[src/rtl/commit_ctrl_pkg.sv]
// Shared widths and FSM state type for the in-order commit sequencer.
// Imported by the commit interface and by the commit_ctrl top.
package commit_ctrl_pkg;

  localparam int ROB_IDX_W_DEF  = 4;
  localparam int INSTR_ID_W_DEF = 6;
  localparam int WORD_W_DEF     = 32;
  localparam int REG_IDX_W      = 5;
  localparam int CNT_W          = 32;

  typedef enum logic [1:0] {
    ST_IDLE,
    ST_WAIT_STORE,
    ST_FLUSH,
    ST_HALTED
  } commit_state_e;

endpackage

[src/rtl/commit_ctrl_if.sv]
// Bundle between the ROB head / LSB ack on one side and the commit sequencer on the other.
// master = commit sequencer, slave = ROB/LSB/Regfile/fetch environment.
interface commit_ctrl_if
  import commit_ctrl_pkg::*;
#(
  parameter int ROB_IDX_W  = ROB_IDX_W_DEF,
  parameter int INSTR_ID_W = INSTR_ID_W_DEF,
  parameter int WORD_W     = WORD_W_DEF
);

  logic                  rob_head_valid_in;
  logic                  rob_head_ready_in;
  logic [ROB_IDX_W-1:0]  rob_head_pos_in;
  logic [INSTR_ID_W-1:0] rob_head_instr_id_in;
  logic                  rob_head_has_rd_in;
  logic [REG_IDX_W-1:0]  rob_head_rd_in;
  logic [WORD_W-1:0]     rob_head_res_in;
  logic                  rob_head_is_store_in;
  logic                  rob_head_mispred_in;
  logic [WORD_W-1:0]     rob_head_target_in;
  logic                  rob_head_is_halt_in;
  logic                  lsb_store_done_in;
  logic [ROB_IDX_W-1:0]  lsb_store_pos_in;

  logic                  rob_pop_out;
  logic                  commit_to_regfile_en_out;
  logic [INSTR_ID_W-1:0] commit_to_regfile_instr_id_out;
  logic [REG_IDX_W-1:0]  commit_to_regfile_rd_out;
  logic [ROB_IDX_W-1:0]  commit_to_regfile_rob_pos_out;
  logic [WORD_W-1:0]     commit_to_regfile_res_out;
  logic                  commit_to_lsb_en_out;
  logic [ROB_IDX_W-1:0]  commit_to_lsb_rob_pos_out;
  logic                  clear_branch_out;
  logic                  redirect_en_out;
  logic [WORD_W-1:0]     redirect_pc_out;
  logic                  halt_out;
  logic [CNT_W-1:0]      commit_cnt_out;

  modport master (
    input  rob_head_valid_in, rob_head_ready_in, rob_head_pos_in, rob_head_instr_id_in,
           rob_head_has_rd_in, rob_head_rd_in, rob_head_res_in, rob_head_is_store_in,
           rob_head_mispred_in, rob_head_target_in, rob_head_is_halt_in,
           lsb_store_done_in, lsb_store_pos_in,
    output rob_pop_out, commit_to_regfile_en_out, commit_to_regfile_instr_id_out,
           commit_to_regfile_rd_out, commit_to_regfile_rob_pos_out, commit_to_regfile_res_out,
           commit_to_lsb_en_out, commit_to_lsb_rob_pos_out, clear_branch_out,
           redirect_en_out, redirect_pc_out, halt_out, commit_cnt_out
  );

  modport slave (
    output rob_head_valid_in, rob_head_ready_in, rob_head_pos_in, rob_head_instr_id_in,
           rob_head_has_rd_in, rob_head_rd_in, rob_head_res_in, rob_head_is_store_in,
           rob_head_mispred_in, rob_head_target_in, rob_head_is_halt_in,
           lsb_store_done_in, lsb_store_pos_in,
    input  rob_pop_out, commit_to_regfile_en_out, commit_to_regfile_instr_id_out,
           commit_to_regfile_rd_out, commit_to_regfile_rob_pos_out, commit_to_regfile_res_out,
           commit_to_lsb_en_out, commit_to_lsb_rob_pos_out, clear_branch_out,
           redirect_en_out, redirect_pc_out, halt_out, commit_cnt_out
  );

endinterface

[src/rtl/commit_ctrl.sv]
// In-order retirement sequencer: retires the ROB head, releases stores to the LSB,
// turns a mispredict into a one-cycle flush/redirect and latches halt.
module commit_ctrl
  import commit_ctrl_pkg::*;
#(
  parameter int ROB_IDX_W  = ROB_IDX_W_DEF,
  parameter int INSTR_ID_W = INSTR_ID_W_DEF,
  parameter int WORD_W     = WORD_W_DEF
) (
  input  logic          clk_in,
  input  logic          rst_n_in,
  input  logic          rdy_in,
  commit_ctrl_if.master bus
);

  commit_state_e         state_q, state_d;
  logic [ROB_IDX_W-1:0]  store_pos_q, store_pos_d;
  logic [WORD_W-1:0]     target_q, target_d;

  logic                  pop_q, pop_d;
  logic                  rf_en_q, rf_en_d;
  logic [INSTR_ID_W-1:0] rf_id_q, rf_id_d;
  logic [REG_IDX_W-1:0]  rf_rd_q, rf_rd_d;
  logic [ROB_IDX_W-1:0]  rf_pos_q, rf_pos_d;
  logic [WORD_W-1:0]     rf_res_q, rf_res_d;
  logic                  lsb_en_q, lsb_en_d;
  logic [ROB_IDX_W-1:0]  lsb_pos_q, lsb_pos_d;
  logic                  clear_q, clear_d;
  logic                  redir_q, redir_d;
  logic [WORD_W-1:0]     redir_pc_q, redir_pc_d;
  logic                  halt_q, halt_d;
  logic [CNT_W-1:0]      cnt_q, cnt_d;

  logic                  head_live;
  logic                  store_match;

  // The ROB only advances its head on the edge after a pop, so that cycle's head is stale.
  assign head_live   = ~pop_q & bus.rob_head_valid_in & bus.rob_head_ready_in;
  assign store_match = bus.lsb_store_done_in & (bus.lsb_store_pos_in == store_pos_q);

  always_ff @(posedge clk_in or negedge rst_n_in) begin
    if (!rst_n_in) begin
      state_q     <= ST_IDLE;
      store_pos_q <= '0;
      target_q    <= '0;
      pop_q       <= 1'b0;
      rf_en_q     <= 1'b0;
      rf_id_q     <= '0;
      rf_rd_q     <= '0;
      rf_pos_q    <= '0;
      rf_res_q    <= '0;
      lsb_en_q    <= 1'b0;
      lsb_pos_q   <= '0;
      clear_q     <= 1'b0;
      redir_q     <= 1'b0;
      redir_pc_q  <= '0;
      halt_q      <= 1'b0;
      cnt_q       <= '0;
    end else begin
      state_q     <= state_d;
      store_pos_q <= store_pos_d;
      target_q    <= target_d;
      pop_q       <= pop_d;
      rf_en_q     <= rf_en_d;
      rf_id_q     <= rf_id_d;
      rf_rd_q     <= rf_rd_d;
      rf_pos_q    <= rf_pos_d;
      rf_res_q    <= rf_res_d;
      lsb_en_q    <= lsb_en_d;
      lsb_pos_q   <= lsb_pos_d;
      clear_q     <= clear_d;
      redir_q     <= redir_d;
      redir_pc_q  <= redir_pc_d;
      halt_q      <= halt_d;
      cnt_q       <= cnt_d;
    end
  end

  always_comb begin
    state_d     = state_q;
    store_pos_d = store_pos_q;
    target_d    = target_q;
    pop_d       = pop_q;
    rf_en_d     = rf_en_q;
    rf_id_d     = rf_id_q;
    rf_rd_d     = rf_rd_q;
    rf_pos_d    = rf_pos_q;
    rf_res_d    = rf_res_q;
    lsb_en_d    = lsb_en_q;
    lsb_pos_d   = lsb_pos_q;
    clear_d     = clear_q;
    redir_d     = redir_q;
    redir_pc_d  = redir_pc_q;
    halt_d      = halt_q;
    cnt_d       = cnt_q;

    // With rdy_in low everything, including pending pulses, is frozen.
    if (rdy_in) begin
      pop_d    = 1'b0;
      rf_en_d  = 1'b0;
      lsb_en_d = 1'b0;
      clear_d  = 1'b0;
      redir_d  = 1'b0;

      unique case (state_q)
        ST_IDLE: begin
          if (head_live) begin
            if (bus.rob_head_is_halt_in) begin
              pop_d   = 1'b1;
              halt_d  = 1'b1;
              state_d = ST_HALTED;
            end else if (bus.rob_head_is_store_in) begin
              lsb_en_d    = 1'b1;
              lsb_pos_d   = bus.rob_head_pos_in;
              store_pos_d = bus.rob_head_pos_in;
              state_d     = ST_WAIT_STORE;
            end else begin
              pop_d = 1'b1;
              if (bus.rob_head_has_rd_in) begin
                rf_en_d  = 1'b1;
                rf_id_d  = bus.rob_head_instr_id_in;
                rf_rd_d  = bus.rob_head_rd_in;
                rf_pos_d = bus.rob_head_pos_in;
                rf_res_d = bus.rob_head_res_in;
              end
              if (bus.rob_head_mispred_in) begin
                target_d = bus.rob_head_target_in;
                state_d  = ST_FLUSH;
              end
            end
          end
        end
        ST_WAIT_STORE: begin
          if (store_match) begin
            pop_d   = 1'b1;
            state_d = ST_IDLE;
          end
        end
        ST_FLUSH: begin
          clear_d    = 1'b1;
          redir_d    = 1'b1;
          redir_pc_d = target_q;
          state_d    = ST_IDLE;
        end
        ST_HALTED: begin
          halt_d = 1'b1;
        end
        default: begin
          state_d = ST_IDLE;
        end
      endcase

      if (pop_d) begin
        cnt_d = cnt_q + CNT_W'(1);
      end
    end
  end

  assign bus.rob_pop_out                    = pop_q;
  assign bus.commit_to_regfile_en_out       = rf_en_q;
  assign bus.commit_to_regfile_instr_id_out = rf_id_q;
  assign bus.commit_to_regfile_rd_out       = rf_rd_q;
  assign bus.commit_to_regfile_rob_pos_out  = rf_pos_q;
  assign bus.commit_to_regfile_res_out      = rf_res_q;
  assign bus.commit_to_lsb_en_out           = lsb_en_q;
  assign bus.commit_to_lsb_rob_pos_out      = lsb_pos_q;
  assign bus.clear_branch_out               = clear_q;
  assign bus.redirect_en_out                = redir_q;
  assign bus.redirect_pc_out                = redir_pc_q;
  assign bus.halt_out                       = halt_q;
  assign bus.commit_cnt_out                 = cnt_q;

endmodule

[src/flat_wrapper.sv]
// flat-port wrapper written by rule: the top's interface ports become plain ports
module commit_ctrl_flat import commit_ctrl_pkg::*;
#(
  parameter int ROB_IDX_W  = ROB_IDX_W_DEF,
  parameter int INSTR_ID_W = INSTR_ID_W_DEF,
  parameter int WORD_W     = WORD_W_DEF
)
  (clk_in, rst_n_in, rdy_in, bus_rob_head_valid_in, bus_rob_head_ready_in, bus_rob_head_pos_in, bus_rob_head_instr_id_in, bus_rob_head_has_rd_in, bus_rob_head_rd_in, bus_rob_head_res_in, bus_rob_head_is_store_in, bus_rob_head_mispred_in, bus_rob_head_target_in, bus_rob_head_is_halt_in, bus_lsb_store_done_in, bus_lsb_store_pos_in, bus_rob_pop_out, bus_commit_to_regfile_en_out, bus_commit_to_regfile_instr_id_out, bus_commit_to_regfile_rd_out, bus_commit_to_regfile_rob_pos_out, bus_commit_to_regfile_res_out, bus_commit_to_lsb_en_out, bus_commit_to_lsb_rob_pos_out, bus_clear_branch_out, bus_redirect_en_out, bus_redirect_pc_out, bus_halt_out, bus_commit_cnt_out);
  commit_ctrl_if #(.ROB_IDX_W(ROB_IDX_W), .INSTR_ID_W(INSTR_ID_W), .WORD_W(WORD_W)) bus_i ();
  input  logic clk_in;
  input  logic rst_n_in;
  input  logic rdy_in;
  input wire logic [$bits(bus_i.rob_head_valid_in)-1:0] bus_rob_head_valid_in;
  input wire logic [$bits(bus_i.rob_head_ready_in)-1:0] bus_rob_head_ready_in;
  input wire logic [$bits(bus_i.rob_head_pos_in)-1:0] bus_rob_head_pos_in;
  input wire logic [$bits(bus_i.rob_head_instr_id_in)-1:0] bus_rob_head_instr_id_in;
  input wire logic [$bits(bus_i.rob_head_has_rd_in)-1:0] bus_rob_head_has_rd_in;
  input wire logic [$bits(bus_i.rob_head_rd_in)-1:0] bus_rob_head_rd_in;
  input wire logic [$bits(bus_i.rob_head_res_in)-1:0] bus_rob_head_res_in;
  input wire logic [$bits(bus_i.rob_head_is_store_in)-1:0] bus_rob_head_is_store_in;
  input wire logic [$bits(bus_i.rob_head_mispred_in)-1:0] bus_rob_head_mispred_in;
  input wire logic [$bits(bus_i.rob_head_target_in)-1:0] bus_rob_head_target_in;
  input wire logic [$bits(bus_i.rob_head_is_halt_in)-1:0] bus_rob_head_is_halt_in;
  input wire logic [$bits(bus_i.lsb_store_done_in)-1:0] bus_lsb_store_done_in;
  input wire logic [$bits(bus_i.lsb_store_pos_in)-1:0] bus_lsb_store_pos_in;
  output wire logic [$bits(bus_i.rob_pop_out)-1:0] bus_rob_pop_out;
  output wire logic [$bits(bus_i.commit_to_regfile_en_out)-1:0] bus_commit_to_regfile_en_out;
  output wire logic [$bits(bus_i.commit_to_regfile_instr_id_out)-1:0] bus_commit_to_regfile_instr_id_out;
  output wire logic [$bits(bus_i.commit_to_regfile_rd_out)-1:0] bus_commit_to_regfile_rd_out;
  output wire logic [$bits(bus_i.commit_to_regfile_rob_pos_out)-1:0] bus_commit_to_regfile_rob_pos_out;
  output wire logic [$bits(bus_i.commit_to_regfile_res_out)-1:0] bus_commit_to_regfile_res_out;
  output wire logic [$bits(bus_i.commit_to_lsb_en_out)-1:0] bus_commit_to_lsb_en_out;
  output wire logic [$bits(bus_i.commit_to_lsb_rob_pos_out)-1:0] bus_commit_to_lsb_rob_pos_out;
  output wire logic [$bits(bus_i.clear_branch_out)-1:0] bus_clear_branch_out;
  output wire logic [$bits(bus_i.redirect_en_out)-1:0] bus_redirect_en_out;
  output wire logic [$bits(bus_i.redirect_pc_out)-1:0] bus_redirect_pc_out;
  output wire logic [$bits(bus_i.halt_out)-1:0] bus_halt_out;
  output wire logic [$bits(bus_i.commit_cnt_out)-1:0] bus_commit_cnt_out;
  assign bus_i.rob_head_valid_in = bus_rob_head_valid_in;
  assign bus_i.rob_head_ready_in = bus_rob_head_ready_in;
  assign bus_i.rob_head_pos_in = bus_rob_head_pos_in;
  assign bus_i.rob_head_instr_id_in = bus_rob_head_instr_id_in;
  assign bus_i.rob_head_has_rd_in = bus_rob_head_has_rd_in;
  assign bus_i.rob_head_rd_in = bus_rob_head_rd_in;
  assign bus_i.rob_head_res_in = bus_rob_head_res_in;
  assign bus_i.rob_head_is_store_in = bus_rob_head_is_store_in;
  assign bus_i.rob_head_mispred_in = bus_rob_head_mispred_in;
  assign bus_i.rob_head_target_in = bus_rob_head_target_in;
  assign bus_i.rob_head_is_halt_in = bus_rob_head_is_halt_in;
  assign bus_i.lsb_store_done_in = bus_lsb_store_done_in;
  assign bus_i.lsb_store_pos_in = bus_lsb_store_pos_in;
  assign bus_rob_pop_out = bus_i.rob_pop_out;
  assign bus_commit_to_regfile_en_out = bus_i.commit_to_regfile_en_out;
  assign bus_commit_to_regfile_instr_id_out = bus_i.commit_to_regfile_instr_id_out;
  assign bus_commit_to_regfile_rd_out = bus_i.commit_to_regfile_rd_out;
  assign bus_commit_to_regfile_rob_pos_out = bus_i.commit_to_regfile_rob_pos_out;
  assign bus_commit_to_regfile_res_out = bus_i.commit_to_regfile_res_out;
  assign bus_commit_to_lsb_en_out = bus_i.commit_to_lsb_en_out;
  assign bus_commit_to_lsb_rob_pos_out = bus_i.commit_to_lsb_rob_pos_out;
  assign bus_clear_branch_out = bus_i.clear_branch_out;
  assign bus_redirect_en_out = bus_i.redirect_en_out;
  assign bus_redirect_pc_out = bus_i.redirect_pc_out;
  assign bus_halt_out = bus_i.halt_out;
  assign bus_commit_cnt_out = bus_i.commit_cnt_out;
  commit_ctrl #(.ROB_IDX_W(ROB_IDX_W), .INSTR_ID_W(INSTR_ID_W), .WORD_W(WORD_W)) u_core (.clk_in(clk_in), .rst_n_in(rst_n_in), .rdy_in(rdy_in), .bus(bus_i));
endmodule
[config.mk]
export PLATFORM = ihp-sg13g2
export DESIGN_NAME = commit_ctrl_flat
export DESIGN_NICKNAME = d
export VERILOG_FILES = /design/src/rtl/commit_ctrl_pkg.sv /design/src/rtl/commit_ctrl_if.sv /design/src/rtl/commit_ctrl.sv /design/src/flat_wrapper.sv
export SDC_FILE = /design/constraint.sdc
export NUM_CORES = 1
export LEC_CHECK = 0
export ABC_AREA = 1
export BUFFER_PORTS_ARGS = -buffer_cell sg13g2_buf_2
export CORE_ASPECT_RATIO = 1.4
export CORE_MARGIN = 20
export CORE_UTILIZATION = 46
export CTS_CLUSTER_SIZE = 4
export DETAILED_ROUTE_END_ITERATION = 12
export PLACE_DENSITY = 0.77
export RECOVER_POWER = 50
export SLEW_MARGIN = 20
export SYNTH_ARGS = -nofsm -noshare
export SYNTH_HDL_FRONTEND = slang
export SYNTH_SLANG_ARGS = --single-unit
export TNS_END_PERCENT = 50
[constraint.sdc]
create_clock -name clk_in -period 1.4 [get_ports clk_in]
set_input_delay 0.14 -clock clk_in [delete_from_list [all_inputs] [get_ports clk_in]]
set_output_delay 0.14 -clock clk_in [all_outputs]
set_load 0.1 [all_outputs]
[ihp-sg13g2_excerpts/config.mk]
# Excerpt of ihp-sg13g2/config.mk
# The design's config.mk overrides what is set with ?=.
export DONT_USE_CELLS += \
sg13g2_lgcp_1 \
sg13g2_sighold \
sg13g2_slgcp_1 \
sg13g2_dfrbp_2
export CORE_MARGIN ?= 17.5
export PLACE_DENSITY ?= 0.65
export MIN_ROUTING_LAYER    ?= Metal2
export MAX_ROUTING_LAYER    ?= Metal5
[ihp-sg13g2_excerpts/tech.lef]
# Excerpt of ihp-sg13g2/lef/sg13g2_tech.lef
LAYER Metal2
  TYPE ROUTING ;
  DIRECTION VERTICAL ;
  PITCH 0.48 ;
  WIDTH 0.20 ;
END Metal2
LAYER Metal3
  TYPE ROUTING ;
  DIRECTION HORIZONTAL ;
  PITCH 0.42 ;
  WIDTH 0.20 ;
END Metal3
LAYER Metal4
  TYPE ROUTING ;
  DIRECTION VERTICAL ;
  PITCH 0.48 ;
  WIDTH 0.20 ;
END Metal4
LAYER Metal5
  TYPE ROUTING ;
  DIRECTION HORIZONTAL ;
  PITCH 0.42 ;
  WIDTH 0.20 ;
END Metal5
# Excerpt of ihp-sg13g2/lef/sg13g2_stdcell.lef
SITE CoreSite
  CLASS CORE ;
  SIZE 0.48 BY 3.78 ;
END CoreSite
[ihp-sg13g2_excerpts/setRC.tcl]
# Excerpt of ihp-sg13g2/setRC.tcl
# Resistance in kohm and capacitance in pF, per um of wire. Final timing uses extracted values instead.
set_layer_rc -layer Metal2 -resistance 2.53519E-03 -capacitance 1.69121E-04
set_layer_rc -layer Metal3 -resistance 1.54329E-03 -capacitance 1.82832E-04
set_layer_rc -layer Metal4 -resistance 6.31424E-04 -capacitance 1.66454E-04
set_layer_rc -layer Metal5 -resistance 6.84051E-04 -capacitance 8.57431E-05
set_wire_rc -signal -resistance 2.07259E-03 -capacitance 1.73072E-04
set_wire_rc -clock -resistance 2.48603E-03 -capacitance 1.44812E-04
[ihp-sg13g2_excerpts/cells.lib]
/* Parts of the Liberty data used for synthesis and timing (excerpt, values as in the source).
   Cells: for some kinds of gate, the type with the most total area after synthesis of the first
   run. It also covers part of the worst setup path after layout of the first run. Some of that
   path's arcs have their delay table, with only the index points near the path's slews and loads.
   Of an arc's conditions, only those that set its delay on the path are kept. The other tables are
   samples, cut to their first index points. Other cells, attributes and tables are omitted. */
/* ihp-sg13g2/lib/sg13g2_stdcell_typ_1p20V_25C.lib */
library (sg13g2_stdcell_typ_1p20V_25C) {
  delay_model : table_lookup;
  capacitive_load_unit (1,pf);
  leakage_power_unit : "1pW";
  time_unit : "1ns";
  voltage_unit : "1V";
  nom_temperature : 25;
  nom_voltage : 1.2;
  operating_conditions (sg13g2_stdcell_typ_1p20V_25C) {
    process : 1;
    temperature : 25;
    voltage : 1.2;
  }
  lu_table_template (TIMING_DELAY_7x7ds1) {
    variable_1 : input_net_transition;
    variable_2 : total_output_net_capacitance;
  }
  power_lut_template (passive_POWER_7x1ds1) {
    variable_1 : input_transition_time;
  }
  cell (sg13g2_a21oi_1) {
    area : 9.072;
    cell_leakage_power : 114.477;
    pin (Y) {
      direction : "output";
      function : "!((A1*A2)+B1)";
    }
    pin (A1) {
      direction : "input";
      capacitance : 0.00301392;
    }
    pin (A2) {
      direction : "input";
      capacitance : 0.00304949;
    }
    pin (B1) {
      direction : "input";
      capacitance : 0.00287829;
    }
  }
  cell (sg13g2_buf_4) {
    area : 14.5152;
    pin (X) {
      direction : "output";
      function : "A";
      timing () {
        related_pin : "A";
        timing_sense : positive_unate;
        timing_type : combinational;
        cell_fall (TIMING_DELAY_7x7ds1) {
          index_1 ("0.0966, 0.174");
          index_2 ("0.001, 0.0936");
          values ( \
            "0.0998451, 0.165055", \
            "0.124525, 0.191821" \
          );
        }
      }
    }
    pin (A) {
      direction : "input";
      capacitance : 0.00370215;
    }
  }
  cell (sg13g2_dfrbpq_1) {
    area : 48.9888;
    cell_leakage_power : 510.516;
    pin (Q) {
      direction : "output";
      function : "IQ";
    }
    pin (CLK) {
      direction : "input";
      capacitance : 0.00276968;
      internal_power () {
        rise_power (passive_POWER_7x1ds1) {
          index_1 ("0.0186, 0.0966");
          values ( \
            "0.0110468, 0.0106605" \
          );
        }
      }
    }
    pin (D) {
      direction : "input";
      capacitance : 0.00141962;
    }
    pin (RESET_B) {
      direction : "input";
      capacitance : 0.00508666;
    }
    ff (IQ,IQN) {
      clear : "RESET_B'";
      clocked_on : "CLK";
      next_state : "D";
    }
  }
  cell (sg13g2_dfrbpq_2) {
    area : 50.8032;
    pin (Q) {
      direction : "output";
      function : "IQ";
      timing () {
        related_pin : "CLK";
        timing_sense : non_unate;
        timing_type : rising_edge;
        cell_fall (TIMING_DELAY_7x7ds1) {
          index_1 ("0.0186, 0.0966, 0.174");
          index_2 ("0.001, 0.0468");
          values ( \
            "0.166796, 0.229169", \
            "0.204373, 0.266674", \
            "0.229688, 0.291984" \
          );
        }
      }
    }
    pin (CLK) {
      direction : "input";
      capacitance : 0.00277906;
    }
    pin (D) {
      direction : "input";
      capacitance : 0.00142328;
    }
    pin (RESET_B) {
      direction : "input";
      capacitance : 0.00513072;
    }
    ff (IQ,IQN) {
      clear : "RESET_B'";
      clocked_on : "CLK";
      next_state : "D";
    }
  }
  cell (sg13g2_mux2_1) {
    area : 18.144;
    cell_leakage_power : 246.339;
    pin (X) {
      direction : "output";
      function : "(!S*A0)+(S*A1)";
    }
    pin (A0) {
      direction : "input";
      capacitance : 0.00278055;
    }
    pin (A1) {
      direction : "input";
      capacitance : 0.00288461;
    }
    pin (S) {
      direction : "input";
      capacitance : 0.00505031;
    }
  }
  cell (sg13g2_nand2_1) {
    area : 7.2576;
    cell_leakage_power : 81.2456;
    pin (Y) {
      direction : "output";
      function : "!(A*B)";
    }
    pin (A) {
      direction : "input";
      capacitance : 0.00288593;
    }
    pin (B) {
      direction : "input";
      capacitance : 0.00297812;
    }
  }
  cell (sg13g2_nand2_2) {
    area : 10.8864;
    pin (Y) {
      direction : "output";
      function : "!(A*B)";
      timing () {
        related_pin : "A";
        timing_sense : negative_unate;
        timing_type : combinational;
        cell_rise (TIMING_DELAY_7x7ds1) {
          index_1 ("0.0186, 0.0966, 0.174, 0.3294");
          index_2 ("0.001, 0.0468, 0.078");
          values ( \
            "0.0204448, 0.0866931, 0.130066", \
            "0.0389719, 0.129352, 0.17423", \
            "0.0479238, 0.162963, 0.213153", \
            "0.0586559, 0.215349, 0.278572" \
          );
        }
      }
    }
    pin (A) {
      direction : "input";
      capacitance : 0.00559162;
    }
    pin (B) {
      direction : "input";
      capacitance : 0.00571313;
    }
  }
  cell (sg13g2_nor2b_1) {
    area : 9.072;
    pin (Y) {
      direction : "output";
      function : "!(A+!B_N)";
      timing () {
        related_pin : "A";
        timing_sense : negative_unate;
        timing_type : combinational;
        cell_rise (TIMING_DELAY_7x7ds1) {
          index_1 ("0.0186, 0.0966");
          index_2 ("0.001, 0.0234, 0.039");
          values ( \
            "0.035322, 0.168088, 0.258256", \
            "0.0582541, 0.20336, 0.293643" \
          );
        }
      }
    }
    pin (A) {
      direction : "input";
      capacitance : 0.00292348;
    }
    pin (B_N) {
      direction : "input";
      capacitance : 0.00226593;
    }
  }
  cell (sg13g2_o21ai_1) {
    area : 9.072;
    cell_leakage_power : 126.64;
    pin (Y) {
      direction : "output";
      function : "!((A1+A2)*B1)";
    }
    pin (A1) {
      direction : "input";
      capacitance : 0.00337155;
    }
    pin (A2) {
      direction : "input";
      capacitance : 0.0033406;
    }
    pin (B1) {
      direction : "input";
      capacitance : 0.00320963;
    }
  }
  cell (sg13g2_xor2_1) {
    area : 14.5152;
    pin (X) {
      direction : "output";
      function : "(A^B)";
      timing () {
        related_pin : "B";
        timing_sense : positive_unate;
        timing_type : combinational;
        when : "!A";
        cell_rise (TIMING_DELAY_7x7ds1) {
          index_1 ("0.0186, 0.0966");
          index_2 ("0.001, 0.0234, 0.039");
          values ( \
            "0.0748588, 0.203347, 0.292217", \
            "0.106176, 0.236836, 0.326459" \
          );
        }
      }
    }
    pin (A) {
      direction : "input";
      capacitance : 0.00574527;
    }
    pin (B) {
      direction : "input";
      capacitance : 0.00513561;
    }
  }
}
Word level (Yosys, flattened, before mapping)
Cells that the tools add are included.
Storage, ports and cells
  output and inout bits: 121
  input port bits: 93
  logic and storage cells: 64
  register bits: 154
Operators by class
  bitwise gates (word level): 6
  reduce and logical (&&, ||, !) cells: 10
  $add $sub $neg: 1
  eq/ne operators: 8
  muxes and demuxes: 25
Operators with widths (count)
  adder 32 x 1 -> 32 bit (second input constant): 1
  two-way mux 1 bit: 17
  AND reduction 6 bit: 2
  two-way mux 2 bit: 5
  AND reduction 5 bit: 2
  one-hot mux 2 bit (3 select lines): 1
  == test 2 bit (second input constant): 2
  == test 4 bit: 1
  inequality test 2 x 1 -> 1 bit (second input constant): 2
  inequality test 4 bit (second input constant): 1
  one-hot mux 1 bit (2 select lines): 2
  AND reduction 2 bit: 2
  AND reduction 4 bit: 1
  bitwise AND 1 bit: 3
  NOT 1 bit: 3
  nonzero test 3 bit: 1
  == test 2 x 1 -> 1 bit (second input constant): 1
  zero test 2 bit: 1
  inequality test 2 bit (second input constant): 1
  nonzero test 2 bit: 1

Depth between registers and ports, before layout
Gate-level depths: netlist of the first run.
  depth in word-level cells: 7
  mapped depth: 14
  mapped depth without buffers: 14

Least setup slack after synthesis of the first run
Ideal clock, no wire load.
  kind: flip-flop to flip-flop
  from: reg u_core.cnt_q[2] (netlist: u_core.bus.commit_cnt_out[2])
  to: reg u_core.cnt_q[18] (netlist: u_core.bus.commit_cnt_out[18])
  cell stages (with the launch flop): 12
  arrival: 1.735 ns
  path buffers: 0
  slack: -0.473 ns
  clock period less this slack: 1.873 ns
  path through: dfrbpq_1 and3_1 nand2b_1 nor3_1 nand4_1 inv_1 nand2_1 nor2_1 nand2_1 nor2_1 nand2_1 xnor2_1
On the way
  longest elaborated chain between the ends: 1
Ends and longest elaborated chain
  start: declaration: RTL line commit_ctrl.sv:32  | logic [CNT_W-1:0] cnt_q, cnt_d;
  start signal: assignment: RTL line commit_ctrl.sv:75  | cnt_q <= cnt_d;
  adder 32 x 1 -> 32 bit: RTL line commit_ctrl.sv:154  | cnt_d = cnt_q + CNT_W'(1);
Every way passes these cells.
A chain may end at the register's enable or synchronous reset.

Worst setup path after layout of the first run
  from: reg u_core.state_q[1]
  to: reg u_core.cnt_q[31] (netlist: u_core.bus.commit_cnt_out[31])
On the way
  longest elaborated chain between the ends: 4
  elaborated cells between the ends (all ways): 5
  classes of those cells: 1 x eq/ne; 2 x mux; 2 x reduce/logical
Ends and longest elaborated chain
  start: declaration: RTL line commit_ctrl.sv:16  | commit_state_e state_q, state_d;
  start signal: assignment: RTL line commit_ctrl.sv:60  | state_q <= state_d;
  == test 2 x 1 -> 1 bit / zero test 2 bit (equally long branches): RTL line commit_ctrl.sv:105  | unique case (state_q)
  one-hot mux 1 bit (2 select lines) *: RTL line commit_ctrl.sv:105
  two-way mux 1 bit *: RTL line commit_ctrl.sv:98  | if (rdy_in) begin
  AND reduction 2 bit (no source line) *
Mark *: on every way between the ends. The rest lies on a longest branch, timed or not. The select of a mux whose other input is x is not followed.

Cells and area after synthesis of the first run, for the excerpt's cell types
Instances and area
  dfrbpq_1: count 154, area 7544.3 um2
  mux2_1: count 45, area 816.5 um2
  o21ai_1: count 48, area 435.5 um2
  nand2_1: count 57, area 413.7 um2
  a21oi_1: count 39, area 353.8 um2
  xor2_1: count 10, area 145.2 um2
  nor2b_1: count 6, area 54.4 um2
  nand2_2: count 2, area 21.8 um2
  other types (19): count 195, area 1585.7 um2
  all cells: count 556, area 11370.8 um2

Slew, load and delay along the final worst setup path of the first run
Extracted parasitics: loads include the wires, and delays are computed at the effective capacitance, not at the whole load.
Start of the path
  kind: flip-flop to flip-flop
  launch clock arrival: 0.3606 ns
Arc by arc
  dfrbpq_2: arc CLK to Q, edge in and out rise to fall, wire delay to the input 0.0000 ns, input slew 0.0264 ns, load capacitance 0.0166 pF, arc delay 0.1917 ns, output arrival 0.5523 ns
  inv_2: arc A to Y, edge in and out fall to rise, wire delay to the input 0.0003 ns, input slew 0.0383 ns, load capacitance 0.0112 pF, arc delay 0.0381 ns, output arrival 0.5907 ns
  nand3_1: arc A to Y, edge in and out rise to fall, wire delay to the input 0.0001 ns, input slew 0.0324 ns, load capacitance 0.0039 pF, arc delay 0.0661 ns, output arrival 0.6569 ns
  nor2_1: arc A to Y, edge in and out fall to rise, wire delay to the input 0.0000 ns, input slew 0.0581 ns, load capacitance 0.0054 pF, arc delay 0.0801 ns, output arrival 0.7370 ns
  nand3_1: arc A to Y, edge in and out rise to fall, wire delay to the input 0.0001 ns, input slew 0.0667 ns, load capacitance 0.0102 pF, arc delay 0.1185 ns, output arrival 0.8556 ns
  nand2_2: arc A to Y, edge in and out fall to rise, wire delay to the input 0.0001 ns, input slew 0.1092 ns, load capacitance 0.0100 pF, arc delay 0.0590 ns, output arrival 0.9146 ns
  nand4_1: arc D to Y, edge in and out rise to fall, wire delay to the input 0.0001 ns, input slew 0.0458 ns, load capacitance 0.0058 pF, arc delay 0.1306 ns, output arrival 1.0453 ns
  buf_4: arc A to X, edge in and out fall to fall, wire delay to the input 0.0000 ns, input slew 0.1089 ns, load capacitance 0.0146 pF, arc delay 0.1134 ns, output arrival 1.1587 ns
  buf_1: arc A to X, edge in and out fall to fall, wire delay to the input 0.0003 ns, input slew 0.0288 ns, load capacitance 0.0095 pF, arc delay 0.0779 ns, output arrival 1.2369 ns
  inv_2: arc A to Y, edge in and out fall to rise, wire delay to the input 0.0001 ns, input slew 0.0383 ns, load capacitance 0.0128 pF, arc delay 0.0406 ns, output arrival 1.2777 ns
  nand2_2: arc A to Y, edge in and out rise to fall, wire delay to the input 0.0001 ns, input slew 0.0355 ns, load capacitance 0.0115 pF, arc delay 0.0564 ns, output arrival 1.3342 ns
  nor3_2: arc C to Y, edge in and out fall to rise, wire delay to the input 0.0001 ns, input slew 0.0559 ns, load capacitance 0.0087 pF, arc delay 0.0926 ns, output arrival 1.4269 ns
  nand3_1: arc A to Y, edge in and out rise to fall, wire delay to the input 0.0001 ns, input slew 0.0924 ns, load capacitance 0.0072 pF, arc delay 0.1085 ns, output arrival 1.5355 ns
  nor2b_1: arc A to Y, edge in and out fall to rise, wire delay to the input 0.0000 ns, input slew 0.0899 ns, load capacitance 0.0058 pF, arc delay 0.0873 ns, output arrival 1.6228 ns
  xor2_1: arc B to X, edge in and out rise to rise, wire delay to the input 0.0000 ns, input slew 0.0760 ns, load capacitance 0.0031 pF, arc delay 0.1099 ns, output arrival 1.7328 ns
At the end point
  arrival: 1.7328 ns
  required time: 1.6358 ns
  slack: -0.0971 ns

==> flow_summary.yaml, run 1 <==
timing:
  hold_viol: 0
  clock_skew_ns: 0.005969
  tns_ns: -0.6205
  worst_pin_slew_ns: 0.4485
  maxSlewHeadroom_pct: 82.11
  drv_slew: 0
  drv_fanout: 1
  setup_viol: 13
  finalCriticalPeriod_ns: 1.497
  worst_slack_ns: -0.09709
  fin_crit_sh_pct: 106.9
  rsz0062_at_grt: "true"
  max_freq_mhz: 668.0
detailed_routing:
  drt-initial-drc-count: 263
  viasPerCell: 5.671
  totalWireLength_mm: 29.47
  vias: 5631
  drt-wirelength-per-cell_um: 29.68
  postRouteAntennaNets: 0
  first_pass_iters: 4
  drc: 0
cts:
  clock_path_buffers: 3
  clk_latency_ns: 0.36
  numCtsBuffers: 49
  cts_sinks: 154
  cts_tree: "built"
  htreeDepth: 5
  cts_root_buf: "buf_8"
  cts.clk_slew.worst_paths_ns: 0.03
setup_path:
  cp-start-kind: "flip-flop"
  critPathMaxFanout: 3
  r2r_setup_slack_ns: -0.1
  worstSetupPathType: "flip-flop to flip-flop"
  critical_path_required_ns: 1.64
  crit_top_cell: "nand3_1"
  path_cells: "inv_2 > nand3_1 > nor2_1 > nand3_1 > nand2_2 > nand4_1 > buf_4 > buf_1 > inv_2 > nand2_2 > nor3_2 > nand3_1 > nor2b_1 > xor2_1"
  end_kind: "flip-flop"
  cp_slowest_cell: "dfrbpq_2"
  crit_arrival_ns: 1.73
  max_stage_delay_ns: 0.19
die:
  die_h_um: 226.0
  ios: 214
  start_util_pct: 47.31
  dieArea_mm2: 0.03908
  coreArea_mm2: 0.02404
  die_w_um: 172.9
  rows: 48
  nWellTaps: 0
cells_and_area:
  diodes: 0
  area_delta_synth_final_pct: 50.85
  drive_gt1_share_pct: 31.22
  instances_no_fill: 993
  layout_commonest_cell: "buf_2"
  final_cell_mix: "buf_2, dfrbpq_1, buf_1"
  post-route-util_pct: 71.36
  nets: 1079
synthesis:
  syn-cell-area_mm2: 0.01137
  synth_warnings: 1
  yosysSeqAreaShare_pct: 66.35
  synth_nets: 649
  ys_ff_latch: 154
  synthesis.instances: 556
  avgSynthCellArea_um2: 20.45
  synth_cell_types: 27
placement:
  gp_congestion: 0.5841
  port_buffers: 213
  place_hpwl_mm: 19.79
  place_inst: 842
global_routing:
  grt_usage_pct: 10.11
  antenna_found_initial: 0
  grt_max_degree: 17
  grt_pass1_wl_mm: 44.39
  grt_pass1_vias: 5873
  grt-ovfl-total: 0
power:
  irDropWorstVdd_mv: 11.59
  power_density_mw_per_mm2: 1055
  leakage_nw: 601.8
run_status:
  violations: "max-fanout violations, negative setup slack"
  status: "finished, violations left"
run:
  drv_cap: 0
min_path:
  hp-class: "primary input to flip-flop"
## layer usage
metal | track usage [%] | vias to the layer above | wire length [µm] | share of wire [%]
Metal4 | 0.6876 | 0 | 1621 | 5.5
Metal2 | 29.86 | 2648 | 17590 | 60
Metal5 | 0 | - | 0 | 0
Metal3 | 12.29 | 171 | 10260 | 35
Metal1 | - | 2812 | - | -
## Yosys cell counts (all sizes together)
library cell,number,area share [%]
nand3b,2,0.22
xnor2,18,2.3
nand3,18,1.4
and3,2,0.22
a22oi,1,0.095
mux2,45,7.2
nand2b,4,0.32
nor4,1,0.096
nand2,59,3.8
o21ai,48,3.8
a21o,1,0.11
nor2b,7,0.59
inv,64,3.1
and4,1,0.13
nor2,49,3.2
dfrbpq,154,66
buf,24,1.7
xor2,10,1.3
nor3,6,0.67
nand4,3,0.29
a21oi,39,3.1
## final cells by class
| class | instances | area (µm²) |
|---|---|---|
| clock buffers | 52 | 1526 |
| clock inverters | 6 | 32.66 |
| fillers | 997 | 6884 |
| inverters | 64 | 352.0 |
| multi-input cells | 314 | 3387 |
| flip-flops and latches | 154 | 7579 |
| repair buffers | 403 | 4277 |
## logic make-up (layout without fill, tap and decap cells)
family,count (synthesis),count (layout),synth area share [%]
compound gates,89,89,7.148
xor+xnor,28,28,3.574
buf+inv,88,525,4.755
flops,154,154,66.35
mux,45,45,7.180
simple gates,152,152,10.99
## flip-flops by register name, summed over array words and instances, names as in the netlist
register                                   flops
u_core.bus.commit_to_regfile_rob_pos_out       4
u_core.bus.commit_to_regfile_res_out          32
u_core.state_q                                 2
u_core.bus.rob_pop_out                         1
u_core.target_q                               32
u_core.store_pos_q                             4
u_core.bus.commit_to_regfile_rd_out            5
u_core.bus.commit_to_lsb_en_out                1
u_core.bus.clear_branch_out                    1
u_core.bus.redirect_pc_out                    32
u_core.bus.halt_out                            1
u_core.bus.commit_to_regfile_instr_id_out      6
u_core.bus.commit_cnt_out                     32
u_core.bus.commit_to_regfile_en_out            1
## critical path, delay by kind of cell, from the launching register on
| kind | cells | cell delay, ns |
|---|---|---|
| DFF | 1 | 0.19 |
| buffers and inverters | 4 | 0.27 |
| xor gates and xnor gates | 1 | 0.11 |
| and+or+nand+nor | 9 | 0.81 |
## power by group
part	internal [W]	switching, W	total (W)
Combinational	0.00113	0.00414	0.00527
Sequential	0.00745	0.000399	0.00784
Clock	0.00342	0.00156	0.00498
Total	0.0120	0.00609	0.0181
## through the flow
stage	setup WS (ns)	hold slack [ns]	area, µm²	power (W)
2_1_floorplan	-0.2286	0.2370	11420	0.01171
3_3_place_gp	-0.04336	0.2663	13970	0.01289
3_5_place_dp	-0.09479	0.2726	13970	0.01300
4_1_cts	-0.08243	0.07789	16970	0.01811
5_1_grt	-0.1976	0.07422	17150	0.01867
6_report	-0.09709	0.08944	17150	0.01810
## timing repair
item,CTS,global route
resized for setup,19,47
hold buffers,80,0
cloned,0,0
setup buffers,9,8
endpoints found under the setup margin,18,96
endpoints found under the hold margin,84,0
pin swaps,9,8
## final timing paths
path                                                            from  depth (start not counted)                                                  end
min reg2reg                u_core.bus.commit_cnt_out[31]$_DFFE_PN0P_                          1            u_core.bus.commit_cnt_out[31]$_DFFE_PN0P_
max in group asynchronous                                   rst_n_in                          3             u_core.bus.commit_cnt_out[9]$_DFFE_PN0P_
max                                    u_core.state_q[1]$_DFFE_PN0P_                         14            u_core.bus.commit_cnt_out[31]$_DFFE_PN0P_
max reg2reg                            u_core.state_q[1]$_DFFE_PN0P_                         14            u_core.bus.commit_cnt_out[31]$_DFFE_PN0P_
min                                          bus_rob_head_is_halt_in                          4                      u_core.bus.halt_out$_DFFE_PN0P_
min in group asynchronous                                   rst_n_in                          2  u_core.bus.commit_to_regfile_res_out[5]$_DFFE_PN0P_
No activity file was read; power rests on OpenSTA's default activity.
==> run 2, diff against run 1 <==
--- a/config.mk
+++ b/config.mk
@@ -5,15 +5,15 @@
 export SDC_FILE = /design/constraint.sdc
 export NUM_CORES = 1
 export LEC_CHECK = 0
-export ABC_AREA = 1
 export BUFFER_PORTS_ARGS = -buffer_cell sg13g2_buf_2
 export CORE_ASPECT_RATIO = 1.4
 export CORE_MARGIN = 20
-export CORE_UTILIZATION = 46
+export CORE_UTILIZATION = 47
 export CTS_CLUSTER_SIZE = 4
 export DETAILED_ROUTE_END_ITERATION = 12
-export PLACE_DENSITY = 0.77
+export PLACE_DENSITY = 0.78
 export RECOVER_POWER = 50
+export SETUP_SLACK_MARGIN = 0.05
 export SLEW_MARGIN = 20
 export SYNTH_ARGS = -nofsm -noshare
 export SYNTH_HDL_FRONTEND = slang
==> run 2 against run 1 <==
The flow finishes with violations (max-fanout violations). Via count decreased by 13%. Synthesized cell count decreased by 22%. Clock power about the same. Critical endpoint is now u_core.bus.commit_cnt_out[3]$_DFFE_PN0P_. Largest cell class unchanged. Largest power group unchanged.
==> flow_summary.yaml, run 2 <==
detailed_routing:
  totalWireLength_mm: 28.43
  metal2_length_mm: 16.97
  first_pass_iters: 4
  drc: 0
  drt-initial-drc-count: 217
  postRouteAntennaNets: 0
  wl_metal3_mm: 10.85
  viasPerCell: 5.875
  metal4_length_um: 619
  drt-wirelength-per-cell_um: 34.22
  vias: 4882
cells_and_area:
  area_delta_synth_final_pct: 43.10
  diodes: 0
  final_cell_mix: "buf_2, dfrbpq_1, mux2_1"
  nets: 916
  drive_gt1_share_pct: 32.73
  instances_no_fill: 831
  layout_commonest_cell: "buf_2"
placement:
  port_buffers: 213
  place_hpwl_mm: 19.86
  place_inst: 691
  gp_congestion: 0.5886
  place_ws_ns: 0.05904
min_path:
  min_from: "bus_rob_head_is_halt_in"
  hold_end: "u_core.state_q[0]$_DFFE_PN0P_"
  hold_depth: 3
  hp-class: "primary input to flip-flop"
setup_path:
  path_cells: "dlygate4sd3_1 > buf_1 > and4_2 > a22oi_1 > buf_4 > buf_1 > nor3_1 > xor2_1"
  critPathMaxFanout: 7
  critical_path_required_ns: 1.63
  end_kind: "flip-flop"
  max_stage_delay_ns: 0.36
  cp_slowest_cell: "dlygate4sd3_1"
  rr_worst_depth: 7
  critPathBufInv: 4
  worstSetupPathType: "primary input to flip-flop"
  reg2reg_to: "u_core.bus.commit_cnt_out[3]$_DFFE_PN0P_"
  r2r_start: "u_core.state_q[1]$_DFFE_PN0P_"
  cp_top_family: "buffers and inverters"
  r2r_setup_slack_ns: 0.09
  crit_top_cell: "buf_1"
  cp-start-kind: "primary input"
  crit_arrival_ns: 1.56
timing:
  hold_viol: 0
  worst_pin_slew_ns: 0.4652
  tns_ns: 0
  hold_slack_ns: 0.05777
  drv_fanout: 1
  fin_crit_sh_pct: 95.16
  finalCriticalPeriod_ns: 1.332
  drv_slew: 0
  max_freq_mhz: 750.6
  worst_slack_ns: 0.06769
  setup_viol: 0
  maxSlewHeadroom_pct: 81.45
  clock_skew_ns: 0.005106
  rsz0062_at_grt: "true"
power:
  clockPowerShare_pct: 29.4
  comb_power_share_pct: 24.8
  leakage_nw: 628.3
  irDropWorstVdd_mv: 9.426
  share_seq_of_total_power_pct: 45.8
  switching_share_pct: 30.26
  p_total_w: 0.01686
  power_density_mw_per_mm2: 1014
  power_switching_w: 0.005103
  power.internal_w: 0.01176
run_status:
  status: "finished, violations left"
  violations: "max-fanout violations"
die:
  dieArea_mm2: 0.03909
  ios: 214
  start_util_pct: 48.35
  nWellTaps: 0
  rows: 48
  coreArea_mm2: 0.02404
  die_w_um: 172.9
  die_h_um: 226.1
cts:
  cts.clk_slew.worst_paths_ns: 0.03
  numCtsBuffers: 49
  cts_root_buf: "buf_8"
  cts_tree: "built"
  htreeDepth: 5
  cts_sinks: 154
  clk_latency_ns: 0.36
  clock_path_buffers: 3
synthesis:
  ys_ff_latch: 154
  synth_warnings: 1
  yosysSeqAreaShare_pct: 64.91
  synth_cell_types: 30
  synthTopCellsByCount: "dfrbpq_1, mux2_1, xor2_1"
  synth_top_area_share_pct: 64.91
  avgSynthCellArea_um2: 26.66
  syn-cell-area_mm2: 0.01162
  ys_dominant_reg_cell: "dfrbpq_1"
  synth_nets: 529
  yosysMostFrequentCell: "dfrbpq_1"
  ys_top_cells_by_area: "dfrbpq_1, mux2_1, xor2_1"
  yosys.area.top_type: "dfrbpq_1"
  synthesis.instances: 436
global_routing:
  grt_pass1_wl_mm: 42.11
  antenna_found_initial: 0
  grt-ovfl-total: 0
  grt_pass1_vias: 5221
  grt_max_degree: 17
  grt_usage_pct: 9.687
run:
  drv_cap: 0
[run 2: cell count changes after synthesis, sizes merged, moves of 3 or more]
| cell | change |
|---|---|
| mux2 | +71 |
| inv | -48 |
| nand2 | -47 |
| o21ai | -42 |
| a21oi | -38 |
| nor2 | -38 |
| nor4 | +13 |
| xor2 | +12 |
| nand3 | -11 |
| nor2b | -6 |
| nor3 | +6 |
| and2 | +4 |
| xnor2 | -4 |
| or3 | +3 |
[run 2: worst register-to-register path, stage delays in order (launching register included)]
cell      delay (ns)
dfrbpq_1        0.22
nor2_1          0.10
and4_2          0.23
a22oi_1         0.09
buf_4           0.12
buf_1           0.15
nor3_1          0.15
xor2_1          0.14
[run 2: routing by layer]
metal | up-vias | track usage (%) | share of wire [%]
Metal1 | 2425 | - | -
Metal2 | 2355 | 27.68 | 60
Metal3 | 102 | 12.74 | 38
Metal4 | 0 | 0.2904 | 2.2
Metal5 | - | 0 | 0
[run 2: cells by family after synthesis]
logic type,share of synthesized area (%)
flip-flops,64.91
AO/OA/AOI/OAI,0.8264
multiplexers,18.11
XOR/XNOR,4.496
buffers and inverters,3.481
AND/OR/NAND/NOR,8.180
[run 2: cell type report]
type,instances,area (µm²)
clock buffers,53,1533
clock inverters,6,32.66
fillers,985,7405
inverters,16,87.09
multi-input cells,242,3690
flip-flops and latches,154,7590
repair buffers,360,3700
[run 2: what timing repair did]
| action | CTS | global route |
|---|---|---|
| setup buffers | 0 | 1 |
| endpoints found under the hold margin | 85 | 0 |
| setup endpoints to repair | 0 | 15 |
| resized for setup | 0 | 4 |
| hold buffers | 80 | 0 |
[run 2: how the worst max path moves through the flow]
stage          depth (start not counted)                                        end                                      from  slack [ns]
2_1_floorplan                          6  u_core.bus.commit_cnt_out[31]$_DFFE_PN0P_  u_core.bus.commit_cnt_out[3]$_DFFE_PN0P_        0.05
3_3_place_gp                           8  u_core.bus.commit_cnt_out[19]$_DFFE_PN0P_                   bus_lsb_store_pos_in[0]        0.09
3_5_place_dp                           8  u_core.bus.commit_cnt_out[19]$_DFFE_PN0P_                   bus_lsb_store_pos_in[0]        0.06
4_1_cts                                5  u_core.bus.commit_cnt_out[31]$_DFFE_PN0P_  u_core.bus.commit_cnt_out[3]$_DFFE_PN0P_        0.06
5_1_grt                                7  u_core.bus.commit_cnt_out[18]$_DFFE_PN0P_             u_core.state_q[1]$_DFFE_PN0P_        0.03
6_report                               8   u_core.bus.commit_cnt_out[3]$_DFFE_PN0P_                                    rdy_in        0.07
[run 2: power groups by stage]
stage	sequential (W)	clock, W	combinational [W]
floorplan	0.0101	0	0.000685
global placement	0.00769	0	0.00404
detailed placement	0.00776	0	0.00407
CTS	0.00771	0.00497	0.00423
global route	0.00780	0.00521	0.00430
finish	0.00772	0.00496	0.00418
[run 2: per-stage QoR]
stage,utilization [%],cell area [µm²]
floorplan,-,11670
global placement,57.72,13870
detailed placement,57.75,13880
CTS,69.70,16750
global route,69.20,16630
finish,69.20,16630
